[src/rtl/sample_pacer_pkg.sv]
// Shared types for the sample pacer: playout state, status word for the register map,
// and the saturating counter helper.
package sample_pacer_pkg;

   typedef enum logic {
      PRIME = 1'b0,
      RUN   = 1'b1
   } PACER_STATE;

   localparam int STATUS_W = 16;

   typedef struct packed {
      logic [STATUS_W-1:0] Fill;
      logic [STATUS_W-1:0] Underruns;
   } PACER_STATUS;

   function automatic logic [15:0] sat_inc16(input logic [15:0] v);
      return (v == 16'hFFFF) ? v : v + 16'd1;
   endfunction

endpackage

[src/rtl/sample_fifo.sv]
// Synchronous show-ahead FIFO: head always presents the entry at the read pointer.
// Storage has no reset so it maps onto distributed RAM.
module sample_fifo #(
   parameter int WIDTH      = 16,
   parameter int LOG2_DEPTH = 4
) (
   input  logic                  ipClk,
   input  logic                  Reset,
   input  logic                  i_push,
   input  logic                  i_pop,
   input  logic [WIDTH-1:0]      i_data,
   output logic [WIDTH-1:0]      o_head,
   output logic [LOG2_DEPTH:0]   o_fill
);

   localparam int DEPTH = 2**LOG2_DEPTH;

   logic [WIDTH-1:0]      r_mem [DEPTH];
   logic [LOG2_DEPTH-1:0] r_wr_ptr;
   logic [LOG2_DEPTH-1:0] r_rd_ptr;
   logic [LOG2_DEPTH:0]   r_fill;

   always_ff @(posedge ipClk) begin
      if (i_push) r_mem[r_wr_ptr] <= i_data;
   end

   // Pointers are exactly LOG2_DEPTH bits wide, so they wrap modulo DEPTH on their own.
   always_ff @(posedge ipClk) begin
      if (Reset) begin
         r_wr_ptr <= '0;
         r_rd_ptr <= '0;
         r_fill   <= '0;
      end else begin
         if (i_push) r_wr_ptr <= r_wr_ptr + 1'b1;
         if (i_pop)  r_rd_ptr <= r_rd_ptr + 1'b1;
         r_fill <= r_fill + (LOG2_DEPTH+1)'(i_push) - (LOG2_DEPTH+1)'(i_pop);
      end
   end

   assign o_head = r_mem[r_rd_ptr];
   assign o_fill = r_fill;

endmodule

[src/rtl/sample_pacer.sv]
// Buffers bursty samples and releases one per CLOCK_DIV cycles; primes to half-full,
// holds the last sample on underrun and re-primes.
module sample_pacer
   import sample_pacer_pkg::*;
#(
   parameter int CLOCK_DIV  = 1042,
   parameter int LOG2_DEPTH = 4
) (
   input  logic                ipClk,
   input  logic                Reset,
   input  logic [15:0]         ipData,
   input  logic                ipValid,
   output logic                opReady,
   output logic [15:0]         opSample,
   output logic                opSampleValid,
   output logic [LOG2_DEPTH:0] opFill,
   output logic [15:0]         opUnderruns,
   output logic                opRunning
);

   localparam int                  DEPTH     = 2**LOG2_DEPTH;
   localparam int                  CW        = $clog2(CLOCK_DIV);
   localparam logic [CW-1:0]       TICK_LAST = CW'(CLOCK_DIV - 1);
   localparam logic [LOG2_DEPTH:0] FILL_FULL = (LOG2_DEPTH+1)'(DEPTH);
   localparam logic [LOG2_DEPTH:0] FILL_HALF = (LOG2_DEPTH+1)'(DEPTH / 2);

   logic [CW-1:0]       r_tick_cnt;
   logic                w_tick;
   PACER_STATE          r_state;
   PACER_STATE          w_state_nxt;
   logic                w_push;
   logic                w_pop;
   logic                w_underrun;
   logic [15:0]         w_head;
   logic [LOG2_DEPTH:0] w_fill;
   logic [15:0]         r_sample;
   logic                r_sample_vld;
   logic [15:0]         r_underruns;

   sample_fifo #(
      .WIDTH      (16),
      .LOG2_DEPTH (LOG2_DEPTH)
   ) u_fifo (
      .ipClk  (ipClk),
      .Reset  (Reset),
      .i_push (w_push),
      .i_pop  (w_pop),
      .i_data (ipData),
      .o_head (w_head),
      .o_fill (w_fill)
   );

   assign opReady = !Reset && (w_fill != FILL_FULL);
   assign w_push  = ipValid && opReady;
   assign w_tick  = (r_tick_cnt == TICK_LAST);

   always_ff @(posedge ipClk) begin
      if (Reset || w_tick) r_tick_cnt <= '0;
      else                 r_tick_cnt <= r_tick_cnt + 1'b1;
   end

   always_ff @(posedge ipClk) begin
      if (Reset) r_state <= PRIME;
      else       r_state <= w_state_nxt;
   end

   // PRIME leaves on the registered fill every cycle; a tick in PRIME only strobes.
   always_comb begin
      w_state_nxt = r_state;
      w_pop       = 1'b0;
      w_underrun  = 1'b0;
      case (r_state)
         PRIME: if (w_fill >= FILL_HALF) w_state_nxt = RUN;
         RUN: begin
            if (w_tick) begin
               if (w_fill != '0) begin
                  w_pop = 1'b1;
               end else begin
                  w_underrun  = 1'b1;
                  w_state_nxt = PRIME;
               end
            end
         end
         default: w_state_nxt = PRIME;
      endcase
   end

   always_ff @(posedge ipClk) begin
      if (Reset) begin
         r_sample     <= '0;
         r_sample_vld <= 1'b0;
         r_underruns  <= '0;
      end else begin
         r_sample_vld <= w_tick;
         if (w_pop)      r_sample    <= w_head;
         if (w_underrun) r_underruns <= sat_inc16(r_underruns);
      end
   end

   assign opSample      = r_sample;
   assign opSampleValid = r_sample_vld;
   assign opUnderruns   = r_underruns;
   assign opRunning     = (r_state == RUN);
   assign opFill        = w_fill;

endmodule

[config.mk]
export PLATFORM = asap7
export DESIGN_NAME = sample_pacer
export DESIGN_NICKNAME = d
export VERILOG_FILES = /design/src/rtl/sample_pacer_pkg.sv /design/src/rtl/sample_fifo.sv /design/src/rtl/sample_pacer.sv
export SDC_FILE = /design/constraint.sdc
export NUM_CORES = 1
export LEC_CHECK = 0
export ABC_CLOCK_PERIOD_IN_PS = 560
export BUFFER_PORTS_ARGS = -buffer_cell BUFx4_ASAP7_75t_R
export CORE_ASPECT_RATIO = 0.8
export CORE_UTILIZATION = 60
export CORNER = TC
export DETAILED_ROUTE_END_ITERATION = 6
export PLACE_DENSITY = 0.9
export SLEW_MARGIN = 20
export SYNTH_ARGS = -nofsm -noshare
export SYNTH_HDL_FRONTEND = slang
export SYNTH_SLANG_ARGS = --single-unit
[constraint.sdc]
# times in ps, capacitances in fF
create_clock -name ipClk -period 560 [get_ports ipClk]
set_input_delay 84 -clock ipClk [delete_from_list [all_inputs] [get_ports ipClk]]
set_output_delay 84 -clock ipClk [all_outputs]
set_load 3 [all_outputs]
==> flow_summary.yaml, run 1 <==
outcome:
  outcome: "finished, final reports clean"
clocking:
  h-tree-depth: 2
  clkLatencyLatePin_ps: 97
  cts_tree: "done"
  holdBufCountCts: 0
  cts_sinks: 314
  cts_setup_buffers: 0
  clk_pin_slew_worst_paths_ps: 16
  cts.repair.resized: 0
  cts_buffer_depth: 3
  numCtsBuffers: 36
  ctsRootBufferMaster: "BUFx4"
routing:
  detail-route-antenna-nets: 0
  drt_wl_total_um: 3980
  routedWlPerCell_um: 2.30
  vias: 13700
  via_per_inst: 7.90
  dr_wl_m3_um: 1800
  wl_m2_um: 1550
  dr.pass1.iters: 4
  wl_m4_um: 529
  drtIter0Drc: 281
  drc_errors: 0
synth:
  synthArstFlopShare: 0
  yosysUniqueCellTypes: 40
  syn_nets: 1611
  syn_inst: 1591
  synth.avg_cell_area_um2: 0.131
  synth_warnings: 1
  ys_seq_area_frac: 0.439
  synthesis.area_um2: 208
  ys_ff_latch: 314
  ys.flop_type: "DFFHQNx1"
final_layout:
  drive_gt1_frac: 0.264
  fin_nets: 1600
  diodes: 0
  post-route-util: 0.637
  areaGrowthSynthToFinish_pct: 4.67
  final_common_cell: "AO21x1"
  final_cell_mix: "361 x AO21x1, 313 x DFFHQNx1, 265 x NOR2x1"
worst_setup_path:
  worstPathCellList: "AND4x2 -> AOI211x1 -> OR2x2 -> FAx1 -> NOR2x1 -> AO32x1 -> XNOR2x2 -> AND2x2"
  cp_data_required_time_ps: 645
  crit_type: "flop to flop"
  slowest_stage: "DFFHQNx1"
  rr_startpoint: "u_fifo.o_fill[1]$_SDFF_PP0_"
  critPathLaunchType: "flop"
  arrival_ps: 496
  r2r_cells: 8
  r2r_slack_ps: 149
  path_max_fanout: 12
  max_stage_delay_ps: 76
  endpoint_kind: "flop"
  r2r-end: "u_fifo.o_fill[4]$_SDFF_PP0_"
  crit_start: "u_fifo.o_fill[1]$_SDFF_PP0_"
job:
  maxCapViolCount: 0
floorplanning:
  ios: 59
  initial_core_util: 0.609
  core-area_um2: 342
  die-area_um2: 426
  die_w_um: 22.8
  dieHeight_um: 18.7
  rows: 61
pwr:
  power_density_nw_per_um2: 6800
  swShare: 0.233
  p_clk_frac: 0.340
  p_int_mw: 1.14
  power_mw: 1.48
  vdd_ir_drop_max_mv: 3.31
  leakage_nw: 216
  switchingPower_uw: 346
  pwr-share-comb: 0.129
  power_frac_seq: 0.532
place:
  place_congestion: 0.564
  port-buffer-count: 58
  dpl.hpwl_um: 2430
sta:
  min_period_over_period: 0.735
  rsz0062_at_grt: "no"
  worst_pin_slew_ps: 216
  fmax_mhz: 2430
  fin_skew_ps: 7.19
  finalSetupViolCount: 0
  hold_viol: 0
  fin_crit_ps: 411
  tns_ps: 0
  maxSlewViolCount: 0
  slew_headroom: 0.324
global_routing:
  grt_max_degree: 132
  grt_pass1_vias: 12300
  grt_use_total: 0.111
  grt_pass1_wl_um: 6240
  grt_overflow_total: 0
min_path:
  hold_end: "u_fifo.r_mem[7][0]$_DFFE_PP_"
  worstHoldPathCells: 2
  min_from: "ipData[0]"
  hold_path.class: "input pin to flop"
-- registers in the layout, indices dropped and copies added (netlist names) --
name,cells
opRunning,1
opSample,16
opSampleValid,1
opUnderruns,16
r_tick_cnt,11
u_fifo.o_fill,5
u_fifo.r_mem,256
u_fifo.r_rd_ptr,4
u_fifo.r_wr_ptr,4
-- routing by layer --
metal | part of all wire | global-route usage | vias to the layer above
M7 | 0 | 0 | -
M6 | 0 | 0 | 0
M5 | 0.024 | 0.0198 | 2
M4 | 0.13 | 0.0265 | 86
M3 | 0.45 | 0.213 | 901
M2 | 0.39 | 0.284 | 7352
M1 | - | - | 5315
-- per-stage QoR --
stage,area [um^2],hold slack (ps),setup slack (ps),cells
6_report,218,30.2,149,1728
5_1_grt,218,25.1,140,1728
4_1_cts,218,26.9,155,1728
3_5_place_dp,209,59.2,138,1664
3_3_place_gp,209,56.0,149,1664
2_1_floorplan,208,54.7,146,1591
-- area by class of cell --
type	instances	area, um^2
multi-input combinational	1081	103
sequential	314	91.6
fill	1580	124
timing repair buffer	76	7.67
clock inverter	3	0.262
inverter	71	3.16
clock buffer	61	8.38
tap	122	3.56
-- cell usage after synthesis, types with 4 or more instances --
| cell | n | area, um^2 |
|---|---|---|
| OAI21x1 | 22 | 2.57 |
| NAND2x1 | 13 | 1.14 |
| AO221x1 | 22 | 3.21 |
| OAI22x1 | 6 | 0.875 |
| BUFx6f | 4 | 0.583 |
| AO21x1 | 361 | 31.6 |
| AND3x1 | 29 | 2.54 |
| AO21x2 | 28 | 2.86 |
| AOI21x1 | 21 | 2.45 |
| XNOR2x2 | 12 | 1.92 |
| AND2x2 | 154 | 13.5 |
| OR3x1 | 9 | 0.787 |
| XNOR2x1 | 6 | 1.05 |
| OR5x1 | 4 | 0.467 |
| NOR2x1 | 265 | 23.2 |
| OR4x1 | 12 | 1.22 |
| BUFx3 | 21 | 1.84 |
| INVx1 | 70 | 3.06 |
| AOI22x1 | 10 | 1.46 |
| BUFx2 | 95 | 6.93 |
| OR2x2 | 5 | 0.437 |
| DFFHQNx1 | 314 | 91.6 |
| OA21x2 | 65 | 6.63 |
| AND5x2 | 4 | 1.17 |
| AO32x1 | 11 | 1.28 |
-- worst max-delay path: cells and delay by family, from the launching register on --
kind                       cells  cell delay (ps)
DFF                            1               76
AOI/OAI and AO/OA              2              110
xor gates and xnor gates       1               29
and+or+nand+nor                4              142
adders and majority gates      1               41
-- worst max path at each step --
| stage | endpoint | slack, ps | depth (start not counted) |
|---|---|---|---|
| after floorplan | u_fifo.o_fill[4]$_SDFF_PP0_ | 146 | 11 |
| after global placement | u_fifo.r_mem[9][4]$_DFFE_PP_ | 149 | 6 |
| after detailed placement | u_fifo.r_mem[9][9]$_DFFE_PP_ | 138 | 6 |
| after CTS | u_fifo.o_fill[4]$_SDFF_PP0_ | 155 | 8 |
| after global routing | u_fifo.o_fill[4]$_SDFF_PP0_ | 140 | 8 |
| final | u_fifo.o_fill[4]$_SDFF_PP0_ | 149 | 8 |
-- power by group through the flow --
stage	registers [mW]	clock network (mW)	logic, mW
global route	0.790	0.525	0.198
finish	0.788	0.504	0.190
floorplan	0.804	0	0.169
global placement	0.808	0	0.185
CTS	0.788	0.504	0.189
detailed placement	0.809	0	0.188
-- kinds of logic after synthesis --
group,synth area share
XOR/XNOR,0.0150
flip-flops,0.439
AND/OR/NAND/NOR,0.222
adder cells (fa/ha/maj),0.000980
AO/OA/AOI/OAI,0.258
buffers and inverters,0.0640
Note: power is estimated with default switching activity, not from simulation.
==> run 2: changes to the inputs <==
--- a/config.mk
+++ b/config.mk
@@ -5,13 +5,13 @@
 export SDC_FILE = /design/constraint.sdc
 export NUM_CORES = 1
 export LEC_CHECK = 0
-export ABC_CLOCK_PERIOD_IN_PS = 560
+export ABC_CLOCK_PERIOD_IN_PS = 360
 export BUFFER_PORTS_ARGS = -buffer_cell BUFx4_ASAP7_75t_R
 export CORE_ASPECT_RATIO = 0.8
-export CORE_UTILIZATION = 60
+export CORE_UTILIZATION = 56
 export CORNER = TC
 export DETAILED_ROUTE_END_ITERATION = 6
-export PLACE_DENSITY = 0.9
+export PLACE_DENSITY = 0.88
 export SLEW_MARGIN = 20
 export SYNTH_ARGS = -nofsm -noshare
 export SYNTH_HDL_FRONTEND = slang
==> constraint.sdc (replaced) <==
# times in ps, capacitances in fF
create_clock -name ipClk -period 360 [get_ports ipClk]
set_input_delay 54 -clock ipClk [delete_from_list [all_inputs] [get_ports ipClk]]
set_output_delay 54 -clock ipClk [all_outputs]
set_load 3 [all_outputs]
==> flow_summary.yaml, run 2 (synthesized netlist as in run 1, its figures left out) <==
worst_setup_path:
  path_max_fanout: 3
  crit_type: "flop to flop"
  cp_top_family: "simple AND/OR/NAND/NOR gates"
  max_stage_delay_ps: 59
  critPathBufInv: 0
  endpoint_kind: "flop"
  slowest_stage: "DFFHQNx1"
  critPathLaunchType: "flop"
  arrival_ps: 447
  cp_data_required_time_ps: 439
  worstPathCellList: "NAND2x1 -> OR5x1 -> OR4x1 -> XNOR2x2 -> NOR2x1 -> FAx1 -> NOR2x1 -> AO32x1 -> XNOR2x2 -> AND2x2"
sta:
  worst_pin_slew_ps: 114
  fmax_mhz: 2720
  fin_crit_ps: 368
  fin_ws_ps: -8.25
  rsz0062_at_grt: "yes"
  slew_headroom: 0.644
  hold_viol: 0
  maxSlewViolCount: 0
  fin_skew_ps: 10.0
  min_period_over_period: 1.02
  finalSetupViolCount: 1
routing:
  wl_m4_um: 612
  drt_wl_total_um: 4090
  detail-route-antenna-nets: 0
  drc_errors: 0
  via_per_inst: 7.81
  highest_layer: "M5"
  routedWlPerCell_um: 2.34
  dr_wl_m3_um: 1850
  dr.pass1.iters: 6
  wl_m2_um: 1550
  drtIter0Drc: 344
  vias: 13600
final_layout:
  diodes: 0
  drive_gt1_frac: 0.270
  final_common_cell: "AO21x1"
  areaGrowthSynthToFinish_pct: 5.93
  regMostFlops: "u_fifo.r_mem"
  largest_reg_flops: 256
  post-route-util: 0.604
  final_area_um2: 221
  final_cell_mix: "361 x AO21x1, 313 x DFFHQNx1, 265 x NOR2x1"
  fin_nets: 1631
place:
  port-buffer-count: 58
  dpl_cell_area_um2: 214
  dpl.hpwl_um: 2660
  place_congestion: 0.577
clocking:
  holdBufCountCts: 0
  numCtsBuffers: 16
  cts_sinks: 314
  clkLatencyLatePin_ps: 88
  cts_tree: "done"
  cts_buffer_depth: 3
  ctsRootBufferMaster: "BUFx8"
  h-tree-depth: 1
  clk_pin_slew_worst_paths_ps: 22
global_routing:
  grt_use_total: 0.107
  grt_max_degree: 73
  grt_overflow_total: 0
  grt_pass1_wl_um: 6360
  grt_pass1_vias: 12300
floorplanning:
  initial_core_util: 0.570
  die_w_um: 23.6
  rows: 63
  ios: 59
  dieHeight_um: 19.3
  core-area_um2: 366
  die-area_um2: 454
pwr:
  leakage_nw: 226
  power_density_nw_per_um2: 10000
  vdd_ir_drop_max_mv: 6.29
outcome:
  outcome: "finished with violations"
  violations: "negative setup slack"
job:
  maxCapViolCount: 0
min_path:
  hold_path.class: "input pin to flop"
[run 2: worst paths after layout]
check | startpoint | endpoint | slack [ps] | cells after the start
worst max-delay path | r_tick_cnt[9]$_SDFF_PP0_ | u_fifo.o_fill[4]$_SDFF_PP0_ | -8 | 10
worst min-delay path | ipData[4] | u_fifo.r_mem[14][4]$_DFFE_PP_ | 8 | 2
worst max register to register | r_tick_cnt[9]$_SDFF_PP0_ | u_fifo.o_fill[4]$_SDFF_PP0_ | -8 | 10
worst min register to register | opUnderruns[15]$_SDFFE_PP0P_ | opUnderruns[15]$_SDFFE_PP0P_ | 58 | 1
[run 2: report_power, final]
part | switching (mW) | internal (mW)
combinational | 0.126 | 0.181
clock | 0.345 | 0.340
sequential | 0.0548 | 1.16
total | 0.526 | 1.68
[run 2: routing by layer]
metal  vias to the layer above  global-route usage
M2                        7359               0.271
M1                        5359                   -
M6                           0                   0
M5                           0              0.0139
M3                         849               0.203
M4                          65              0.0344
M7                           -                   0
[run 2: worst reg2reg max path, stage delays in order, from the launching register on]
cell      delay, ps
DFFHQNx1         59
NAND2x1          11
OR5x1            54
OR4x1            44
XNOR2x2          34
NOR2x1           14
FAx1             40
NOR2x1           21
AO32x1           34
XNOR2x2          29
AND2x2           19
[run 2: repair_timing]
item / CTS / global route
endpoints found under the setup margin: 2 / 2
setup buffers: 2 / 2
pin swaps: 3 / 5
resized for setup: 0 / 0
gates cloned: 0 / 0
[run 2: per-stage QoR]
stage	hold WS [ps]	cells	TNS, ps	worst slack, ps	total power [mW]
after global routing	6.77	1746	-23.2	-18.1	2.25
final	8.32	1746	-8.25	-8.25	2.21
after CTS	8.94	1744	-4.55	-4.55	2.21
after detailed placement	57.7	1715	-25.2	-17.2	1.56
after global placement	56.5	1715	-12.5	-10.4	1.55
after floorplan	54.7	1591	-70.1	-38.6	1.51
[run 2: layout make-up]
| type | count | area (um^2) |
|---|---|---|
| Fill cell | 1679 | 145 |
| Clock inverter | 4 | 0.321 |
| Clock buffer | 23 | 5.80 |
| Tap cell | 126 | 3.67 |
| Inverter | 71 | 3.16 |
| Timing Repair Buffer | 127 | 12.7 |
| Multi-Input combinational cell | 1081 | 103 |
| Sequential cell | 314 | 91.6 |
